[config.mk]
export PLATFORM = ihp-sg13g2
export DESIGN_NAME = uart_rx_engine
export DESIGN_NICKNAME = d
export VERILOG_FILES = /design/src/rtl/uart_pkg.sv /design/src/rtl/uart_bit_timer.sv /design/src/rtl/uart_rx_engine.sv
export SDC_FILE = /design/constraint.sdc
export NUM_CORES = 1
export LEC_CHECK = 0
export BUFFER_PORTS_ARGS = -buffer_cell sg13g2_buf_2
export CAP_MARGIN = 20
export CORE_MARGIN = 24
export CORE_UTILIZATION = 47
export DETAILED_ROUTE_END_ITERATION = 16
export GPL_TIMING_DRIVEN = 0
export PLACE_DENSITY = 0.62
export SYNTH_ARGS = -nofsm -noshare
export SYNTH_HDL_FRONTEND = slang
export SYNTH_HIERARCHICAL = 1
export SYNTH_SLANG_ARGS = --single-unit
[constraint.sdc]
create_clock -name clk -period 2.8 [get_ports clk]
set_clock_uncertainty 0.2 [all_clocks]
set_input_delay 0.28 -clock clk [delete_from_list [all_inputs] [get_ports clk]]
set_output_delay 0.28 -clock clk [all_outputs]
set_load 0.05 [all_outputs]
[src/rtl/uart_pkg.sv]
// rtl/uart_pkg.sv - shared UART types, baud table and bit-time helper
package uart_pkg;

  localparam int CNT_W = 24;

  typedef enum logic [2:0] {
    IDLE,
    START,
    DATA,
    PARITY,
    STOP,
    DONE
  } uart_state_t;

  localparam int unsigned BAUD_RATES [16] = '{
    300, 1200, 2400, 4800, 9600, 19200, 38400, 57600,
    115200, 230400, 460800, 921600, 921600, 921600, 921600, 921600
  };

  // Clocks per bit, rounded to nearest.
  function automatic int unsigned bit_time(input longint unsigned clk_hz, input int unsigned idx);
    longint unsigned rate;
    rate = 64'(BAUD_RATES[idx[3:0]]);
    return 32'((clk_hz + rate / 64'd2) / rate);
  endfunction

endpackage

[src/rtl/uart_bit_timer.sv]
// rtl/uart_bit_timer.sv - loadable down-counter giving mid-bit and end-of-bit ticks
module uart_bit_timer
  import uart_pkg::*;
(
  input  logic             clk,
  input  logic             rst,
  input  logic             load,
  input  logic [CNT_W-1:0] bt,
  output logic             half_tick,
  output logic             sample_tick,
  output logic             bit_tick
);

  logic [CNT_W-1:0] bt_q;
  logic [CNT_W-1:0] cnt;
  logic [CNT_W-1:0] mid;

  // The load cycle itself is position 0 of the bit, so the counter starts at BT-2.
  always_ff @(posedge clk or negedge rst) begin
    if (!rst) begin
      bt_q <= '0;
      cnt  <= '0;
    end else if (load) begin
      bt_q <= bt;
      cnt  <= bt - CNT_W'(2);
    end else if (cnt == '0) begin
      cnt <= bt_q - CNT_W'(1);
    end else begin
      cnt <= cnt - CNT_W'(1);
    end
  end

  assign mid         = bt_q - CNT_W'(1) - (bt_q >> 1);
  assign half_tick   = (cnt == mid);
  assign sample_tick = (cnt == mid - CNT_W'(1));
  assign bit_tick    = (cnt == '0);

endmodule

[src/rtl/uart_rx_engine.sv]
// rtl/uart_rx_engine.sv - UART receive engine: sync, frame FSM, sticky status
// Define UART_RX_MAJORITY_VOTE_EN for a 2-of-3 vote around each mid-bit sample.
module uart_rx_engine
  import uart_pkg::*;
#(
  parameter int unsigned CLK_HZ      = 100000000,
  parameter int unsigned SYNC_STAGES = 2
) (
  input  logic       clk,
  input  logic       rst,
  input  logic       rx,
  input  logic       eight,
  input  logic       pen,
  input  logic       ohel,
  input  logic [3:0] baud,
  input  logic       rx_read,
  output logic [7:0] rx_data,
  output logic       rxrdy,
  output logic       perr,
  output logic       ferr,
  output logic       ovf,
  output logic       busy
);

  localparam int unsigned SYNC_N = (SYNC_STAGES < 2) ? 2 : SYNC_STAGES;

  logic [SYNC_N-1:0] sync_q;
  logic              rx_s;
  logic              rx_prev;
  logic              fall;

  always_ff @(posedge clk or negedge rst) begin
    if (!rst) begin
      sync_q  <= '1;
      rx_prev <= 1'b1;
    end else begin
      sync_q  <= {sync_q[SYNC_N-2:0], rx};
      rx_prev <= rx_s;
    end
  end

  assign rx_s = sync_q[SYNC_N-1];
  assign fall = rx_prev & ~rx_s;

  logic [CNT_W-1:0] bt_tab [16];

  for (genvar gi = 0; gi < 16; gi++) begin : g_bt
    localparam logic [CNT_W-1:0] BT_I = CNT_W'(bit_time(64'(CLK_HZ), gi));
    assign bt_tab[gi] = BT_I;
  end

  uart_state_t state;
  uart_state_t state_next;
  logic        start_det;
  logic        half_tick;
  logic        sample_tick;
  logic        bit_tick;

  uart_bit_timer u_timer (
    .clk         (clk),
    .rst         (rst),
    .load        (start_det),
    .bt          (bt_tab[baud]),
    .half_tick   (half_tick),
    .sample_tick (sample_tick),
    .bit_tick    (bit_tick)
  );

  // Decisions are taken one clock after mid-bit so both sampling modes share timing.
  logic sample;
  logic s_mid;

`ifdef UART_RX_MAJORITY_VOTE_EN
  logic rx_d1;
  logic s_pre;

  always_ff @(posedge clk or negedge rst) begin
    if (!rst) begin
      rx_d1 <= 1'b1;
      s_pre <= 1'b1;
      s_mid <= 1'b1;
    end else begin
      rx_d1 <= rx_s;
      if (half_tick) begin
        s_pre <= rx_d1;
        s_mid <= rx_s;
      end
    end
  end

  assign sample = (s_pre & s_mid) | (s_pre & rx_s) | (s_mid & rx_s);
`else
  always_ff @(posedge clk or negedge rst) begin
    if (!rst) begin
      s_mid <= 1'b1;
    end else if (half_tick) begin
      s_mid <= rx_s;
    end
  end

  assign sample = s_mid;
`endif

  logic [3:0] bit_cnt;
  logic [3:0] nbits;
  logic [7:0] shreg;
  logic [7:0] data_byte;
  logic       eight_q;
  logic       pen_q;
  logic       ohel_q;
  logic       perr_q;
  logic       ferr_q;

  assign nbits     = eight_q ? 4'd8 : 4'd7;
  assign data_byte = eight_q ? shreg : {1'b0, shreg[7:1]};

  always_ff @(posedge clk or negedge rst) begin
    if (!rst) begin
      state <= IDLE;
    end else begin
      state <= state_next;
    end
  end

  // bit_cnt counts bit boundaries since the start edge, so data bit i is taken at bit_cnt == i+1.
  always_comb begin
    state_next = state;
    start_det  = 1'b0;
    case (state)
      IDLE: begin
        if (fall) begin
          state_next = START;
          start_det  = 1'b1;
        end
      end
      START:   if (sample_tick) state_next = sample ? IDLE : DATA;
      DATA:    if (sample_tick && bit_cnt == nbits) state_next = pen_q ? PARITY : STOP;
      PARITY:  if (sample_tick) state_next = STOP;
      STOP:    if (sample_tick) state_next = DONE;
      DONE:    state_next = IDLE;
      default: state_next = IDLE;
    endcase
  end

  always_ff @(posedge clk or negedge rst) begin
    if (!rst) begin
      bit_cnt <= '0;
      shreg   <= '0;
      eight_q <= 1'b0;
      pen_q   <= 1'b0;
      ohel_q  <= 1'b0;
      perr_q  <= 1'b0;
      ferr_q  <= 1'b0;
      rx_data <= '0;
      rxrdy   <= 1'b0;
      perr    <= 1'b0;
      ferr    <= 1'b0;
      ovf     <= 1'b0;
      busy    <= 1'b0;
    end else begin
      if (start_det) begin
        eight_q <= eight;
        pen_q   <= pen;
        ohel_q  <= ohel;
        bit_cnt <= '0;
        perr_q  <= 1'b0;
        ferr_q  <= 1'b0;
      end else if (bit_tick && state != IDLE) begin
        bit_cnt <= bit_cnt + 4'd1;
      end

      if (state == DATA && sample_tick) shreg <= {sample, shreg[7:1]};
      if (state == PARITY && sample_tick) perr_q <= ((^data_byte) ^ sample) != ohel_q;
      if (state == STOP && sample_tick) ferr_q <= ~sample;

      if (state == DONE) begin
        rx_data <= data_byte;
        rxrdy   <= 1'b1;
        perr    <= pen_q & perr_q;
        ferr    <= ferr_q;
        ovf     <= rxrdy & ~rx_read;
      end else if (rx_read && rxrdy) begin
        rxrdy <= 1'b0;
        perr  <= 1'b0;
        ferr  <= 1'b0;
        ovf   <= 1'b0;
      end

      busy <= (state_next != IDLE);
    end
  end

endmodule

# [After elaboration in Yosys (flattened, before gate mapping)]
# Memories as Yosys holds them, arrays and structs flattened.
# Cells that the tools add are included.
# W data, S select, Z words.
[word_totals] ff_bits=85 rom_bits=384 in_bits=11 elab_cells=85 mem_count=1
[op_classes] n_addsub=6 magnitude_cmp=1 n_eq_ne=9 n_mux=26 n_bitwise=8 n_reduce_logical=15
[mem_list] memory="(no name shown)" depth=16 width=24 read_ports=1 rd_ports_with_merged_regs=0 wr=0 line_no="uart_rx_engine.sv:63" source=".bt (bt_tab[baud]),"
[ops] operator="$mux W24" n=4
[ops] operator="$sub A24 B1 Y24 const B" n=3
[ops] operator="$eq A24 B24 Y1" n=2
[ops] operator="$logic_not A24 Y1" n=1
[ops] operator="$sub A24 B2 Y24 const B" n=1
[ops] operator="$sub A24 B23 Y24" n=1
[ops] operator="$mux W3" n=6
[ops] operator="$pmux W3 S5" n=1
[ops] operator="$mux W4" n=3
[ops] operator="$mux W1" n=10
[ops] operator="$mux W8" n=1
[ops] operator="$reduce_bool A2 Y1" n=4
[ops] operator="$reduce_xor A8 Y1" n=1
[ops] operator="$eq A3 B2 Y1 const B" n=2
[ops] operator="$eq A3 B3 Y1 const B" n=2
[ops] operator="$logic_and A1 B1 Y1" n=6
[ops] operator="$reduce_bool A3 Y1" n=2
[ops] operator="$ge A5 B5 Y1 const B" n=1
[ops] operator="$not A4 Y5" n=1
[ops] operator="$add A4 B1 Y4 const B" n=1
[ops] operator="$eq A4 B4 Y1" n=1
[ops] operator="$and A1 B1 Y1" n=3
[ops] operator="$eq A3 B1 Y1 const B" n=1
[ops] operator="$logic_not A3 Y1" n=1
[ops] operator="4 further kinds" n=6

# [Logic depth before layout (Yosys ltp)]
# Gate-level depths: netlist of run 1.
[logic_depth] depth_word=8 ltp_mapped=16 depth_no_buf=12

# [By module]
# Netlist of run 1, hierarchy kept.
[modules_own_cells] module="uart_bit_timer" instances=1 cells_per_inst=542 area_per_inst_um2=7659.8 seq_area_each_um2=2351.5
[modules_own_cells] module="uart_rx_engine" instances=1 cells_per_inst=216 area_per_inst_um2=3656.0 seq_area_each_um2=1812.6

# [Worst setup path before layout of run 1]
# OpenSTA, ideal clock, no wires.
[synth_timing] kind="register to register" from="reg u_timer.bt_q[1]" to="reg shreg[6]" setup_ps=123 t_arrival_ps=2150 setup_slack_ps=326 path_stages_with_launch=15 n_path_buf=3 synth_period_minus_slack_ps=2474 cell_sequence="dfrbpq_1 buf_4 nor4_1 nand4_1 buf_4 nor4_1 xnor2_1 xor2_1 nand4_1 a221oi_1 and4_1 inv_1 nor4_2 buf_8 mux2_2"
[synth_via] elab_chain_len=5
[synth_rtl] element="start: declaration" line_no="uart_bit_timer.sv:14" source="logic [CNT_W-1:0] bt_q;"
[synth_rtl] element="start signal: assignment" line_no="uart_bit_timer.sv:24" source="bt_q <= bt;"
[synth_rtl] element="$sub A24 B1 Y24" line_no="uart_bit_timer.sv:33" source="assign mid = bt_q - CNT_W'(1) - (bt_q >> 1);"
[synth_rtl] element="$sub A24 B23 Y24 *" line_no="uart_bit_timer.sv:33"
[synth_rtl] element="$sub A24 B1 Y24 *" line_no="uart_bit_timer.sv:35" source="assign sample_tick = (cnt == mid - CNT_W'(1));"
[synth_rtl] element="$eq A24 B24 Y1 *" line_no="uart_bit_timer.sv:35"
[synth_rtl] element="named net sample_tick" line_no="uart_rx_engine.sv:56" source="logic sample_tick;"
[synth_rtl] element="$logic_and A1 B1 Y1 *" line_no="uart_rx_engine.sv:172" source="if (state == DATA && sample_tick) shreg <= {sample, shreg[7:1]};"
[synth_rtl] element="end signal: assignment" line_no="uart_rx_engine.sv:172"
[synth_rtl] element="end: declaration" line_no="uart_rx_engine.sv:106" source="logic [7:0] shreg;"
# The timed path passes the listed nets; every way through them passes the cells marked *.
# A chain may end at the register's enable or synchronous reset.

# [Final worst setup path of run 1]
[layout_timing] from="reg u_timer.bt_q[15]" to="reg shreg[2]"
# Same word-level chain as after synthesis.

==> flow_summary.toml, run 1 <==
[logic_synthesis]
netlist_instances = 758
yosysTopAreaCell = "dfrbpq_1"
synth_seq_cells = 85
yosysUniqueCellTypes = 40
synth_common_cells = "85 x dfrbpq_1, 63 x o21ai_1, 60 x a21oi_1"
synth_top_area_share_pct = 36.80
synth_flop_cell = "dfrbpq_1"
synth_most_common_cell = "dfrbpq_1"
synthTopCellsByArea = "dfrbpq_1 37%, xnor2_1 7.2%, o21ai_1 5.1%"
synth_area_um2 = 11320
seq_area_frac_synth_pct = 36.80
synth.avg_cell_area_um2 = 14.93
yosys_warnings = 4

[clock_network]
htreeDepth = 4
cts-root-buf = "buf_8"
insertion_delay_ps = 300
cts_buffer_depth = 2
tritoncts = "built"
numCtsBuffers = 17
path_clk_slew_ps = 30
clkSinkCount = 85

[sta]
drv_fanout = 1
worst_slew_pin_slew_ps = 391.2
drv_slew = 0
tns_ps = 0
fmax_ghz = 0.3699
setup_slack_ps = 96.61
hold_viol_final = 0
setup_viol = 0
maxSlewHeadroom_pct = 84.40
min_period_over_period_pct = 96.55
grt_setup_unrepaired = "true"
layout_min_cycle_time_ps = 2703

[final_layout]
antenna_cells = 0
drive_above_1_share_pct = 12.64
area_growth_pct = 18.20
stdcell_area_um2 = 13380
finalNetCount = 912
final_cells = 910
post-route-util_pct = 57.06

[critical_path]
cp_max_fo = 8
cp-start-kind = "flop"
critical_path_arrival_ps = 2680
critPathBufInv = 5
path_cells = "buf_2 > buf_2 > or3_2 > or2_1 > nand3b_1 > a21oi_1 > or2_1 > nand4_1 > a221oi_1 > and4_2 > inv_2 > nor4_2 > buf_8 > buf_1 > mux2_2"
slowest_delay_ps = 250
required_ps = 2780
crit_slowest_cell = "and4_2"
crit_family = "simple AND/OR/NAND/NOR gates"
end_kind = "flop"
critPathKind = "flop to flop"

[worst_hold_path]
min_path_type = "flop to flop"

[power]
comb_power_share_pct = 33.3
leakagePower_uw = 0.7039
p_sw_share_pct = 29.03
p_int_uw = 3682
p_seq_share_pct = 42.3
clkPwrFrac_pct = 24.4
power-per-cell-area_nw_per_um2 = 387.9
ir_drop_mv = 5.560
p_sw_uw = 1506

[floorplan]
die_h_um = 203.2
die_w_um = 203.2
coreArea_um2 = 23440
rows = 40
tap-cell-count = 0
start_util_pct = 48.27
dieArea_um2 = 41280
ios = 24

[place]
gp_congestion = 0.5295
port-buffer-count = 22
hpwl_mm = 18.43
place_inst = 845
place_area_um2 = 11990
place_ws_ps = -485.4

[routing]
wl_per_cell_um = 26.59
firstDrtPassIters = 4
via_per_inst = 6.511
drtAntennaViolNets = 0
dr.first_iter.drc_count = 376
routed-via-count = 5925
wl_mm = 24.20
drc = 0

[status]
violations = "fanout limit"
status = "complete, but fails checks"

[grt]
grt_overflow = 0
first_global_vias = 5869
grt_usage_pct = 7.850
grt_pass1_wl_mm = 38.38
antenna_found_initial = 0
grt_max_degree = 17

[run]
drv_cap = 0
cell type report:
class                      count  area [um^2]
clock inverter                11        59.88
inverter                      27        150.6
multi-input combinational    585         6467
sequential                    85         4171
timing repair buffer         114         1049
fill                        1309        10070
buffer                        52        591.5
tie                           19        137.9
clock buffer                  17        749.3
state kept, by name, indices dropped and copies added (netlist names), 2 cells and up:
| signal | flops |
|---|---|
| u_timer/bt_q | 24 |
| state | 3 |
| bit_cnt | 4 |
| rx_data | 8 |
| sync_q | 2 |
| u_timer/cnt | 24 |
| shreg | 8 |
layout by cell type (no fill, tap or decap), types with 14 or more instances in the layout:
| cell type | synthesis | final |
|---|---|---|
| a21oi_1 | 60 | 59 |
| a22oi_1 | 18 | 18 |
| and2_1 | 21 | 21 |
| buf_1 | 35 | 104 |
| buf_16 | 1 | 19 |
| buf_2 | 8 | 35 |
| dfrbpq_1 | 85 | 81 |
| inv_1 | 26 | 36 |
| mux2_1 | 29 | 29 |
| nand2_1 | 42 | 42 |
| nand2b_1 | 18 | 18 |
| nand3_1 | 22 | 22 |
| nand4_1 | 14 | 14 |
| nor2_1 | 54 | 54 |
| nor2b_1 | 21 | 21 |
| nor3_1 | 34 | 32 |
| o21ai_1 | 63 | 63 |
| tielo | 1 | 19 |
| xnor2_1 | 56 | 56 |
| xor2_1 | 39 | 39 |
through the flow:
stage,total power [uW],hold slack [ps]
6_report,5188,20.66
5_1_grt,5450,27.55
4_1_cts,5102,20.92
3_5_place_dp,3770,-7.681
3_3_place_gp,3695,-11.88
2_1_floorplan,3385,-16.42
power by group through the flow:
stage	sequential [uW]	combinational [uW]	clock (uW)
2_1_floorplan	2130	1250	0
3_3_place_gp	2160	1530	0
3_5_place_dp	2160	1600	0
4_1_cts	2150	1660	1290
5_1_grt	2220	1900	1330
6_report	2190	1730	1270
routing by layer:
metal	GRT usage, %	vias up	routed length [um]
Metal2	20.10	2755	12560
Metal5	0	-	0
Metal1	-	2964	-
Metal3	11.84	206	10240
Metal4	0.3913	0	1402
what timing repair did:
action                     in CTS  in global routing
pin swaps                      10                 22
hold endpoints to repair        6                  0
gates resized for setup        13                 29
setup buffers                  15                 25
setup endpoints to repair      15                 23
hold buffers                    6                  0
cell families (layout without fill, tap and decap cells):
family	Yosys count	count (layout)	share of synthesized area, %
XOR/XNOR	95	95	12.19
flip-flops	85	85	36.80
AND/OR/NAND/NOR	299	299	24.81
AO/OA/AOI/OAI	154	154	13.11
buffers and inverters	87	221	6.975
other	1	19	0.06414
multiplexers	37	37	6.061
final timing paths:
kind / to / cells past startpoint / startpoint / slack, ps
max: shreg[2] / 15 / u_timer/bt_q[15] / 100
min: rx_prev / 0 / sync_q[1] / 20
max reg2reg: shreg[2] / 15 / u_timer/bt_q[15] / 100
min reg2reg: rx_prev / 0 / sync_q[1] / 20
max in group asynchronous: shreg[2] / 5 / rst / 1590
min in group asynchronous: u_timer/cnt[23] / 2 / rst / 120
No activity file was read; power rests on OpenSTA's default activity.
==> run 2: changes to the inputs <==
BUFFER_PORTS_ARGS = -buffer_cell sg13g2_buf_4   (was -buffer_cell sg13g2_buf_2)
SETUP_SLACK_MARGIN = 0.5   (was unset)
==> run 2 against run 1 <==
Net effect: the flow still finishes with violations (fanout limit); combinational power is 9% higher; clock power about the same; final cell count grew 5.2%; sequential power is essentially flat; highest routed layer is now Metal5; hold slack lost 2.0 ps; global-route usage rose by 0.23 points; total power is 2.7% higher; largest power group unchanged.
==> flow_summary.toml, run 2 (synthesis results as in run 1) <==
[floorplan]
dieArea_um2 = 41280
die_h_um = 203.2
start_util_pct = 48.27
tap-cell-count = 0
coreArea_um2 = 23440
ios = 24
die_w_um = 203.2
rows = 40

[final_layout]
largest_registers = "u_timer/bt_q x24, u_timer/cnt x24"
finalNetCount = 959
antenna_cells = 0
area_growth_pct = 24.56
drive_above_1_share_pct = 15.57
final_cells = 957
final_cell_mix = "126 x buf_1, 82 x dfrbpq_1, 63 x o21ai_1"
n_fill_cell = 1236
final_common_cell = "buf_1"

[sta]
hold_slack_ps = 18.64
worst_slew_pin_slew_ps = 375.2
layout_min_cycle_time_ps = 2731
fmax_ghz = 0.3662
drv_fanout = 1
hold_viol_final = 0
setup_viol = 0
min_period_over_period_pct = 97.54
drv_slew = 0
grt_setup_unrepaired = "true"
maxSlewHeadroom_pct = 85.04

[critical_path]
cp-start-kind = "flop"
r2r_cells = 16
required_ps = 2780
end_kind = "flop"
cp_max_fo = 8
r2r-end = "shreg[5]"
rrSetupSlack_ps = 70
critPathKind = "flop to flop"
critical_path_arrival_ps = 2710
timing.rr.start = "u_timer/bt_q[0]"

[clock_network]
insertion_delay_ps = 300
cts_buffer_depth = 2
numCtsBuffers = 17
tritoncts = "built"
path_clk_slew_ps = 30
htreeDepth = 4
clkSinkCount = 85
cts-root-buf = "buf_8"

[place]
gp_congestion = 0.5393
place_inst = 846
port-buffer-count = 22
hpwl_mm = 18.84

[power]
leakagePower_uw = 0.6791
ir_drop_mv = 7.389
power_uw = 5327
power-per-cell-area_nw_per_um2 = 377.9

[worst_hold_path]
min_to = "rx_prev"
worstHoldStart = "sync_q[1]"
min_path_cells = 0
min_path_type = "flop to flop"

[grt]
grt_pass1_wl_mm = 39.23
metal4_usage_pct = 0.5922
metal2_usage_pct = 20.44
metal3_usage_pct = 12.22
antenna_found_initial = 0
first_global_vias = 6028
grt_overflow = 0
grt-busiest-layer = "Metal2"
grt_usage_pct = 8.076
grt_max_degree = 17

[routing]
wl_mm = 25.47
firstDrtPassIters = 5
drtAntennaViolNets = 0
drc = 0
via_per_inst = 6.458
dr.first_iter.drc_count = 394
routed-via-count = 6180
wl_per_cell_um = 26.62

[status]
violations = "fanout limit"
status = "complete, but fails checks"

[run]
drv_cap = 0
-- run 2: changes by cell type in the layout (fill, tap and decap cells not counted), sizes merged --
cell	delta
buf	+47
-- run 2: critical path, stage by stage, from the launching register on --
cell and delay [ps]:
dfrbpq_2 180, buf_8 70, buf_16 70, nor4_2 160, nand4_1 140, buf_4 130, o21ai_1 180, and4_1 210
xor2_1 120, nand4_1 100, a221oi_1 220, and4_2 240, inv_2 40, nor4_2 160, buf_8 120, buf_16 70
mux2_2 170
-- run 2: final cells by class --
class                   count  area [um^2]  share of cell area [%]
repair buffers            153         1589                   11.28
multi-input cells         585         6534                   46.35
inverters                  27        150.6                   1.068
clock inverters            11        59.88                  0.4248
plain buffers              60        705.8                   5.007
tie cells                  19        137.9                  0.9782
flip-flops and latches     85         4169                   29.58
clock buffers              17        749.3                   5.316
-- run 2: layer usage --
layer	wire length, um	vias to the layer above
Metal5	17	-
Metal2	12900	2864
Metal4	1727	4
Metal1	-	3056
Metal3	10830	256
-- run 2: timing repair --
item                                    CTS  global route
hold buffers                              6             0
pin swaps                                22            34
endpoints found under the hold margin     6             0
endpoints found under the setup margin   60            49
setup buffers                            37            40
gates resized for setup                  43            30
-- run 2: report_power, final --
group,switching (uW),internal (uW)
logic,1020,870
registers,139,2020
clock network,412,867
total,1570,3760
-- run 2: worst max-delay path by stage --
stage | start | to | cells after the start
finish | u_timer/bt_q[0] | shreg[5] | 16
global placement | u_timer/bt_q[0] | shreg[5] | 13
floorplan | u_timer/bt_q[0] | shreg[6] | 13
CTS | u_timer/bt_q[1] | shreg[7] | 16
global route | u_timer/bt_q[0] | state[0] | 17
detailed placement | u_timer/bt_q[0] | shreg[3] | 16
-- run 2: per-stage QoR --
stage	TNS, ps	util, %	instance area [um^2]	worst slack (ps)
floorplan	0	-	11550	473.2
global placement	0	50.64	11870	60.30
detailed placement	-2791	52.13	12220	-298.3
CTS	0	58.10	13620	136.3
global route	-373.0	60.13	14100	-48.53
finish	0	60.13	14100	68.96
